File: config.mk
export PLATFORM = asap7
export DESIGN_NAME = bus_stream_bridge
export DESIGN_NICKNAME = d
export VERILOG_FILES = /design/src/rtl/bus_stream_bridge.sv
export SDC_FILE = /design/constraint.sdc
export NUM_CORES = 1
export LEC_CHECK = 0
export BUFFER_PORTS_ARGS = -buffer_cell BUFx4_ASAP7_75t_R
export CAP_MARGIN = 5
export CORE_ASPECT_RATIO = 1.5
export CORE_MARGIN = 1.5
export CORE_UTILIZATION = 30
export CORNER = BC
export DETAILED_ROUTE_END_ITERATION = 6
export HOLD_SLACK_MARGIN = 3.0
export PLACE_DENSITY_LB_ADDON = 0.12
export SYNTH_ARGS = -nofsm -noshare
export SYNTH_HDL_FRONTEND = slang
export SYNTH_SLANG_ARGS = --single-unit
File: constraint.sdc
# times in ps, capacitances in fF
create_clock -name clk -period 450 [get_ports clk]
set_clock_uncertainty 20 [all_clocks]
set_input_delay 90 -clock clk [delete_from_list [all_inputs] [get_ports clk]]
set_output_delay 90 -clock clk [all_outputs]
set_load 1 [all_outputs]
File: src/rtl/bus_stream_bridge.sv
// Bus slave that bridges the CPU word bus to a pair of 32-bit valid/ready
// stream ports. A TX FIFO is filled by bus writes and drained by the stream
// consumer. An RX FIFO is filled by the stream producer and drained by bus
// reads. Every accepted access gets a registered one-cycle active-low rdy_.
module bus_stream_bridge #(
    parameter int FIFO_DEPTH_LOG2 = 2
) (
    input  logic        clk,
    input  logic        reset,
    input  logic        cs_,
    input  logic        as_,
    input  logic        rw,
    input  logic [1:0]  addr,
    input  logic [31:0] wr_data,
    output logic [31:0] rd_data,
    output logic        rdy_,
    output logic        irq,
    output logic [31:0] tx_data,
    output logic        tx_valid,
    input  logic        tx_ready,
    input  logic [31:0] rx_data,
    input  logic        rx_valid,
    output logic        rx_ready
);

    localparam int DEPTH = 1 << FIFO_DEPTH_LOG2;
    localparam int PW    = FIFO_DEPTH_LOG2;
    localparam int CW    = FIFO_DEPTH_LOG2 + 1;

    logic [31:0]   tx_mem_q [DEPTH];
    logic [31:0]   tx_mem_d [DEPTH];
    logic [31:0]   rx_mem_q [DEPTH];
    logic [31:0]   rx_mem_d [DEPTH];
    logic [PW-1:0] tx_wp_q, tx_wp_d, tx_rp_q, tx_rp_d;
    logic [PW-1:0] rx_wp_q, rx_wp_d, rx_rp_q, rx_rp_d;
    logic [CW-1:0] tx_cnt_q, tx_cnt_d, rx_cnt_q, rx_cnt_d;
    logic [2:0]    ctrl_q, ctrl_d;
    logic          tx_ovf_q, tx_ovf_d, rx_udf_q, rx_udf_d;
    logic          rdy_n_q, rdy_n_d;
    logic [31:0]   rd_data_q, rd_data_d;
    logic          irq_q, irq_d;

    logic          acc, tx_empty, tx_full, rx_empty, rx_full;
    logic          tx_push, tx_pop, rx_push, rx_pop;
    logic          tx_wr_req, rx_rd_req, stat_wr, ctrl_wr;
    logic [31:0]   status;

    assign tx_empty = (tx_cnt_q == '0);
    assign tx_full  = (tx_cnt_q == CW'(DEPTH));
    assign rx_empty = (rx_cnt_q == '0);
    assign rx_full  = (rx_cnt_q == CW'(DEPTH));

    // Stream-side outputs are combinational from FIFO state; tx_data is show-ahead.
    assign tx_valid = ~tx_empty;
    assign tx_data  = tx_empty ? 32'h0 : tx_mem_q[tx_rp_q];
    assign rx_ready = ~rx_full;

    assign rd_data = rd_data_q;
    assign rdy_    = rdy_n_q;
    assign irq     = irq_q;

    // Decode the access, apply FIFO/register side effects and build the bus response.
    always_comb begin
        acc       = ~cs_ & ~as_;
        tx_wr_req = acc & ~rw & (addr == 2'd2);
        rx_rd_req = acc &  rw & (addr == 2'd3);
        stat_wr   = acc & ~rw & (addr == 2'd1);
        ctrl_wr   = acc & ~rw & (addr == 2'd0);

        // Fullness/emptiness is judged on pre-edge state, so a same-edge
        // stream pop never rescues an overflowing bus write.
        tx_push = tx_wr_req & ~tx_full;
        tx_pop  = tx_valid & tx_ready;
        rx_push = rx_valid & rx_ready;
        rx_pop  = rx_rd_req & ~rx_empty;

        tx_mem_d = tx_mem_q;
        rx_mem_d = rx_mem_q;
        if (tx_push) tx_mem_d[tx_wp_q] = wr_data;
        if (rx_push) rx_mem_d[rx_wp_q] = rx_data;

        tx_wp_d  = tx_push ? tx_wp_q + PW'(1) : tx_wp_q;
        tx_rp_d  = tx_pop  ? tx_rp_q + PW'(1) : tx_rp_q;
        rx_wp_d  = rx_push ? rx_wp_q + PW'(1) : rx_wp_q;
        rx_rp_d  = rx_pop  ? rx_rp_q + PW'(1) : rx_rp_q;

        tx_cnt_d = tx_cnt_q;
        if (tx_push && !tx_pop) tx_cnt_d = tx_cnt_q + CW'(1);
        if (!tx_push && tx_pop) tx_cnt_d = tx_cnt_q - CW'(1);
        rx_cnt_d = rx_cnt_q;
        if (rx_push && !rx_pop) rx_cnt_d = rx_cnt_q + CW'(1);
        if (!rx_push && rx_pop) rx_cnt_d = rx_cnt_q - CW'(1);

        ctrl_d = ctrl_wr ? wr_data[2:0] : ctrl_q;

        // A set on the same edge as a write-1-to-clear wins.
        tx_ovf_d = (tx_wr_req & tx_full)  | (tx_ovf_q & ~(stat_wr & wr_data[4]));
        rx_udf_d = (rx_rd_req & rx_empty) | (rx_udf_q & ~(stat_wr & wr_data[5]));

        status = {12'h0, 4'(tx_cnt_q), 4'h0, 4'(rx_cnt_q), 2'b00,
                  rx_udf_q, tx_ovf_q, tx_full, tx_empty, rx_full, rx_empty};

        rd_data_d = 32'h0;
        if (acc && rw) begin
            case (addr)
                2'd0:    rd_data_d = {29'h0, ctrl_q};
                2'd1:    rd_data_d = status;
                2'd3:    rd_data_d = rx_empty ? 32'h0 : rx_mem_q[rx_rp_q];
                default: rd_data_d = 32'h0;
            endcase
        end
        rdy_n_d = ~acc;

        // irq follows the state as it stands now, so it lags each change by one edge.
        irq_d = (ctrl_q[0] & ~rx_empty) | (ctrl_q[1] & tx_empty) |
                (ctrl_q[2] & (tx_ovf_q | rx_udf_q));
    end

    // Control, pointer, flag and bus-response registers; reset aborts any access.
    always_ff @(posedge clk or negedge reset) begin
        if (!reset) begin
            tx_wp_q   <= '0;
            tx_rp_q   <= '0;
            rx_wp_q   <= '0;
            rx_rp_q   <= '0;
            tx_cnt_q  <= '0;
            rx_cnt_q  <= '0;
            ctrl_q    <= '0;
            tx_ovf_q  <= 1'b0;
            rx_udf_q  <= 1'b0;
            rdy_n_q   <= 1'b1;
            rd_data_q <= 32'h0;
            irq_q     <= 1'b0;
        end else begin
            tx_wp_q   <= tx_wp_d;
            tx_rp_q   <= tx_rp_d;
            rx_wp_q   <= rx_wp_d;
            rx_rp_q   <= rx_rp_d;
            tx_cnt_q  <= tx_cnt_d;
            rx_cnt_q  <= rx_cnt_d;
            ctrl_q    <= ctrl_d;
            tx_ovf_q  <= tx_ovf_d;
            rx_udf_q  <= rx_udf_d;
            rdy_n_q   <= rdy_n_d;
            rd_data_q <= rd_data_d;
            irq_q     <= irq_d;
        end
    end

    // FIFO storage needs no reset: zeroed counts make stale words unreachable.
    always_ff @(posedge clk) begin
        tx_mem_q <= tx_mem_d;
        rx_mem_q <= rx_mem_d;
    end

endmodule
==> flow_summary_export.csv, run 1 <==
group,metric,value,unit
timing,setup_tns,0,ps
synth,yosys.area_share.adder,0,%
synth,synth_simple_gate_area_share,19.51,%
timing,drv_slew,0,
floorplan,start_util,30.30,%
finish,n_antenna_cell,0,
floorplan,die_height,34.83,microns
place,place_congestion,0.5317,
routing,vias,12828,
finish,finish.instance_area,225.7,sq um
synth,syn_avg_cell_area,0.1312,sq um
timing,tightest_slew,175.0,ps
routing,drc,0,
timing,min_period,398.6,ps
timing,rsz0062_at_grt,"false",
worst_setup_path,setup.worst_path.start_class,"flop",
cts,cts_made_buffers,17,
synth,ys_types,30,
worst_setup_path,crit_required,340,ps
floorplan,ioPinCount,141,
synth,ys_warn_count,1,
floorplan,dieArea,843.6,sq um
worst_setup_path,crit_arrival,289,ps
worst_setup_path,critical_path.cell_chain,"INVx1, OR3x1, BUFx6f, OA21x2, BUFx4",
place,hpwlAfterDp,2869,microns
routing,drt_iter0_drc,258,
finish,drive_above_1_share,35.38,%
worst_setup_path,worstSetupPathType,"flop to output pin",
synth,synth_flop_cell,"DFFHQNx1",
routing,dr.pass1.iters,4,
worst_setup_path,crit_fanout,26,
run,drv_cap,0,
routing,m3WireLength,2175,microns
routing,wl_m4,291,microns
global_route,grt_pass1_wl,6820,microns
floorplan,die_x,24.22,microns
synth,synthCells,1544,
synth,ys_seq_elements,309,
routing,drt_wl_total,4499,microns
pwr,cellLeakagePower,139.4,nW
routing,avgViaCountPerCell,6.716,
cts,cts-root-buf,"BUFx8",
timing,max-slew-margin-rel,45.32,%
cts,clock_sinks,309,
cts,cts_resized,0,
global_route,gr-total-overflow,0,
hold_path,hold_class,"input pin to async pin",
place,numPortBuffers,140,
cts,postCtsHoldBufs,0,
cts,clk_path_buf_depth,3,
worst_setup_path,critical-path-slowest-cell,"DFFASRHQNx1",
synth,synth_compound_area_share,24.22,%
finish,multiInputGateArea,90.29,sq um
timing,hold_viol_final,0,
cts,cts_setup_buffers,0,
place,placed_area,219.0,sq um
worst_setup_path,end_kind,"output pin",
routing,ant_nets,0,
timing,period_share,88.58,%
routing,post_drt_wl_per_cell,2.355,microns
synth,yosysSeqAreaShare,46.75,%
floorplan,core,668.7,sq um
global_route,grt_pass1_vias,11865,
cts,cts_tree,"built",
finish,seq_area,94.74,sq um
synth,synthXorXnorAreaFrac,0.7914,%
global_route,grt_max_degree,82,
finish,areaGrowthSynthToFinish,11.40,%
worst_setup_path,critPathMaxStageDelay,57,ps
synth,syn_area,202.6,sq um
synth,async_reset_ff_share,17.15,%
pwr,power_density,19880,nW/um^2
timing,finalSetupViolCount,0,
finish,final_cells,1910,
timing,fmax,2509,MHz
finish,nFillCells,3185,
place,dp_cells,1881,
cts,path_clk_slew,16,ps
cts,htree_levels,1,
global_route,grt_use_total,6.273,%
cts,insertion_delay,68,ps
routing,wl_m2,1875,microns
finish,finalNetCount,1739,
run_status,outcome,"finished, final reports clean",
floorplan,rows,117,
pwr,vdd_ir_drop_max,0.005949,V
synth,synth_comb_area_leader,"compound AO/OA/AOI/OAI gates",
## where the power goes
part | leakage [nW] | internal (mW) | switching [mW]
combinational | 88.6 | 0.979 | 0.739
clock | 6.52 | 0.403 | 0.374
sequential | 44.3 | 1.70 | 0.292
## cell usage in the layout, fill, tap and decap left out, drive strengths merged
cell type and instances:
OA222 1, OR4 8, XNOR2 10, AO21 224, AO22 1, OR3 7
NOR2 170, BUF 185, TIEHI 53, OAI21 2, DFFASRHQN 53, OR2 9
AND2 66, NAND3 1, OA21 121, AOI21 1, AND4 2, OA211 132
AO32 2, DFFHQN 256, INV 187, AND3 15, NAND2 170
## final timing paths
kind                       slack [ps]  cells after the start            to          from
max in group asynchronous         322                      1          rdy_         reset
setup / recovery                   51                      5   tx_data[12]   tx_cnt_q[2]
hold / removal                      5                      1   rd_data[25]         reset
min in group clk                   21                      2  rx_mem_q[79]   rx_data[15]
hold reg to reg                    26                      2  tx_mem_q[40]  tx_mem_q[40]
setup reg to reg                  146                      6    rd_data[3]    rx_rp_q[1]
## sequential cells by signal (all words and copies together), names as in the netlist, 3 cells and up
register / cells
ctrl_q: 3
rd_data: 32
tx_mem_q: 128
rx_cnt_q: 3
rx_mem_q: 128
tx_cnt_q: 3
## routing by layer
| layer | vias up | track usage (%) |
|---|---|---|
| M3 | 410 | 12.78 |
| M6 | 0 | 0 |
| M5 | 2 | 1.713 |
| M7 | - | 0 |
| M1 | 5205 | - |
| M2 | 7119 | 14.38 |
| M4 | 92 | 1.631 |
## Yosys cell counts (3+ instances only)
master       instances  area, sq um
OR3x1                7       0.6124
BUFx6f              10        1.458
XNOR2x2             10        1.604
DFFHQNx1           256        74.65
AO21x2              58        5.919
AO21x1             166        14.52
BUFx12f              3       0.7873
DFFASRHQNx1         53        20.09
AND3x1              15        1.312
NAND2x1            170        14.87
OA21x2             121        12.35
OR4x1                6       0.6124
BUFx2               69        5.030
BUFx3               24        2.100
NOR2x1             170        14.87
INVx1              184        8.048
OA211x2            132        15.40
OR2x2                8       0.6998
AND2x2              66        5.774
## stage by stage
stage	setup slack, ps	util, %	hold slack, ps	power, mW
floorplan	178.1	-	24.16	3.572
global placement	89.33	32.75	25.69	3.749
detailed placement	87.43	32.75	25.49	3.759
CTS	51.45	33.76	4.717	4.532
global route	38.44	33.76	3.304	4.662
finish	51.39	33.76	5.060	4.489
## cell families after synthesis
family,Yosys count
AOI/OAI and AO/OA,484
xor gates and xnor gates,10
other,1
and+or+nand+nor,448
buffers and inverters,292
DFF,309
## final cells by class
class	count	share of cell area, %
Sequential cell	309	41.97
Multi-Input combinational cell	942	40.00
Timing Repair Buffer	159	7.428
Inverter	184	3.565
Tap cell	234	3.023
Clock buffer	26	2.874
Tie cell	53	1.027
Clock inverter	3	0.1163
## worst max-delay path: cells and delay by family (launching register included)
kind	cells	cell delay, ps
AND/OR/NAND/NOR	1	55
AO/OA/AOI/OAI	1	21
buffers and inverters	3	73
flip-flops	1	57
Power figures use the tool's default switching activity.
==> inputs of run 2 (changes only) <==
Settings changed: ABC_AREA from default to 1.
==> flow_summary_export.csv, run 2 <==
group,metric,value,unit
synth,synthCells,1661,
cts,htree_levels,1,
cts,cts_resized,0,
place,place_congestion,0.5295,
synth,yosysSeqAreaShare,45.00,%
finish,nFillCells,3333,
synth,synth_compound_area_share,29.90,%
cts,postCtsHoldBufs,0,
cts,insertion_delay,68,ps
floorplan,dieArea,873.0,sq um
routing,drt_iter0_drc,210,
floorplan,die_x,24.63,microns
synth,ys_types,30,
finish,multiInputGateArea,97.06,sq um
timing,tightest_slew,202.1,ps
global_route,m4_usage,1.365,%
floorplan,rows,119,
routing,avgViaCountPerCell,6.729,
global_route,busiest_layer,"M2",
worst_setup_path,r2r-start,"rx_cnt_q[1]",
routing,dr.pass1.iters,4,
cts,clk_path_buf_depth,3,
timing,hold_slack,18.41,ps
timing,finalSetupViolCount,0,
place,numPortBuffers,140,
timing,max-slew-margin-rel,36.85,%
worst_setup_path,crit_arrival,290,ps
floorplan,die_height,35.44,microns
synth,synth_comb_area_leader,"compound AO/OA/AOI/OAI gates",
finish,n_antenna_cell,0,
cts,cts_tree,"built",
cts,clock_sinks,309,
finish,seq_area,94.74,sq um
finish,finalNetCount,1870,
pwr,power_density,21640,nW/um^2
synth,synth.top_cells.by_count,"340 x AO21x1, 256 x DFFHQNx1, 250 x NAND2x1, 236 x INVx1, 141 x OA21x2",
timing,period_share,88.97,%
finish,final_cells,2047,
timing,hold_viol_final,0,
hold_path,hold_class,"input pin to async pin",
cts,path_clk_slew,14,ps
place,dp_cells,2015,
synth,ys_warn_count,1,
global_route,grt_pass1_vias,12614,
run_status,outcome,"finished, final reports clean",
synth,synth_flop_cell,"DFFHQNx1",
global_route,use_m3,14.13,%
place,placed_area,228.8,sq um
worst_setup_path,crit_required,340,ps
synth,yosys-top-cells-area,"DFFHQNx1 35%, AO21x1 14%, NAND2x1 10%",
finish,finish.instance_area,235.9,sq um
synth,syn_area,210.5,sq um
worst_setup_path,r2r-end,"rx_mem_q[109]",
finish,final_cell_mix,"340 x AO21x1, 256 x DFFHQNx1, 250 x NAND2x1",
synth,yosys.area_share.adder,0,%
timing,drv_slew,0,
worst_setup_path,end_kind,"output pin",
floorplan,ioPinCount,141,
routing,post_drt_wl_per_cell,2.432,microns
worst_setup_path,reg2regPathDepth,8,
worst_setup_path,crit_fanout,21,
synth,syn_avg_cell_area,0.1268,sq um
global_route,grt_use_total,6.662,%
finish,areaGrowthSynthToFinish,12.06,%
cts,cts_setup_buffers,0,
worst_setup_path,setup.worst_path.start_class,"flop",
synth,async_reset_ff_share,17.15,%
finish,drive_above_1_share,21.06,%
synth,synthMostInstantiatedCell,"AO21x1",
routing,ant_nets,0,
finish,layout_commonest_cell,"AO21x1",
global_route,grt_pass1_wl,7424,microns
synth,synth_simple_gate_area_share,15.28,%
worst_setup_path,rrSetupSlack,133,ps
routing,drc,0,
pwr,cellLeakagePower,134.4,nW
timing,setup_tns,0,ps
timing,min_period,400.4,ps
cts,cts-root-buf,"BUFx8",
routing,vias,13775,
timing,rsz0062_at_grt,"false",
pwr,vdd_ir_drop_max,0.007626,V
floorplan,start_util,30.34,%
place,hpwlAfterDp,3208,microns
synth,synthXorXnorAreaFrac,0.9141,%
global_route,grt_util_m2,15.34,%
synth,synth_largest_area_cell,"DFFHQNx1",
timing,layout_setup_ws,49.63,ps
global_route,grt_max_degree,65,
timing,fmax,2498,MHz
floorplan,core,694.0,sq um
global_route,gr-total-overflow,0,
run,drv_cap,0,
place,place_ws,120.0,ps
routing,drt_wl_total,4978,microns
synth,ys_seq_elements,309,
cts,cts_made_buffers,18,
synth,synth_top_area_share,35.46,%
worst_setup_path,worstSetupPathType,"flop to output pin",
[run 2: cell types whose count changed in the layout (fill, tap and decap cells not counted), moves of 10 or more]
cell | before | now
NAND2x1 | 170 | 250
AND2x2 | 66 | 7
INVx1 | 184 | 235
AO21x2 | 58 | 0
OAI22x1 | 0 | 11
XNOR2x2 | 10 | 0
OAI21x1 | 2 | 104
XOR2x2 | 0 | 12
OA211x2 | 132 | 0
NOR2x1 | 170 | 74
BUFx3 | 10 | 26
AOI21x1 | 1 | 38
AO21x1 | 166 | 340
OA21x2 | 121 | 141
[run 2: worst max path at each step]
stage	start	to	slack, ps	cells after the start
4_1_cts	tx_cnt_q[0]	tx_data[25]	46	5
3_5_place_dp	rw	tx_mem_q[106]	120	7
6_report	tx_cnt_q[0]	tx_data[25]	50	5
2_1_floorplan	tx_cnt_q[0]	tx_data[10]	187	4
5_1_grt	tx_cnt_q[0]	tx_data[25]	35	5
3_3_place_gp	tx_cnt_q[0]	tx_data[25]	119	5
[run 2: cell type report]
type	instances	share of cell area, %
flip-flops and latches	309	40.16
repair buffers	170	7.268
clock inverters	6	0.2225
well taps	238	2.942
clock buffers	26	2.806
multi-input cells	1005	41.14
inverters	240	4.481
tie cells	53	0.9826
[run 2: critical path, stage by stage, from the launching register on]
cell and delay, ps:
DFFASRHQNx1 54, NAND2x1 28, NOR2x1 36, BUFx3 46, AOI21x1 22, BUFx4 23
[run 2: metal layers]
metal	vias to the layer above	wire (microns)
M7	-	0
M6	0	0
M5	0	126
M4	73	300
M3	471	2496
M2	7698	2054
M1	5533	-
[run 2: where the power goes]
group / switching [mW] / total, mW / leakage (nW) / internal (mW)
Sequential: 0.203 / 1.94 / 43.0 / 1.73
Clock: 0.390 / 0.805 / 6.87 / 0.415
Combinational: 1.22 / 2.36 / 84.5 / 1.15
Total: 1.81 / 5.11 / 134 / 3.30
[run 2: cells by family after synthesis]
group	after synthesis
AO/OA/AOI/OAI	639
XOR/XNOR	12
buffers and inverters	346
flip-flops	309
other	1
AND/OR/NAND/NOR	354
[run 2: metrics by stage]
step                util [%]  total power, mW
finish                 33.99            5.105
global route           33.99            5.308
CTS                    33.99            5.161
detailed placement     32.96            4.365
global placement       32.96            4.358
floorplan                  -            3.923
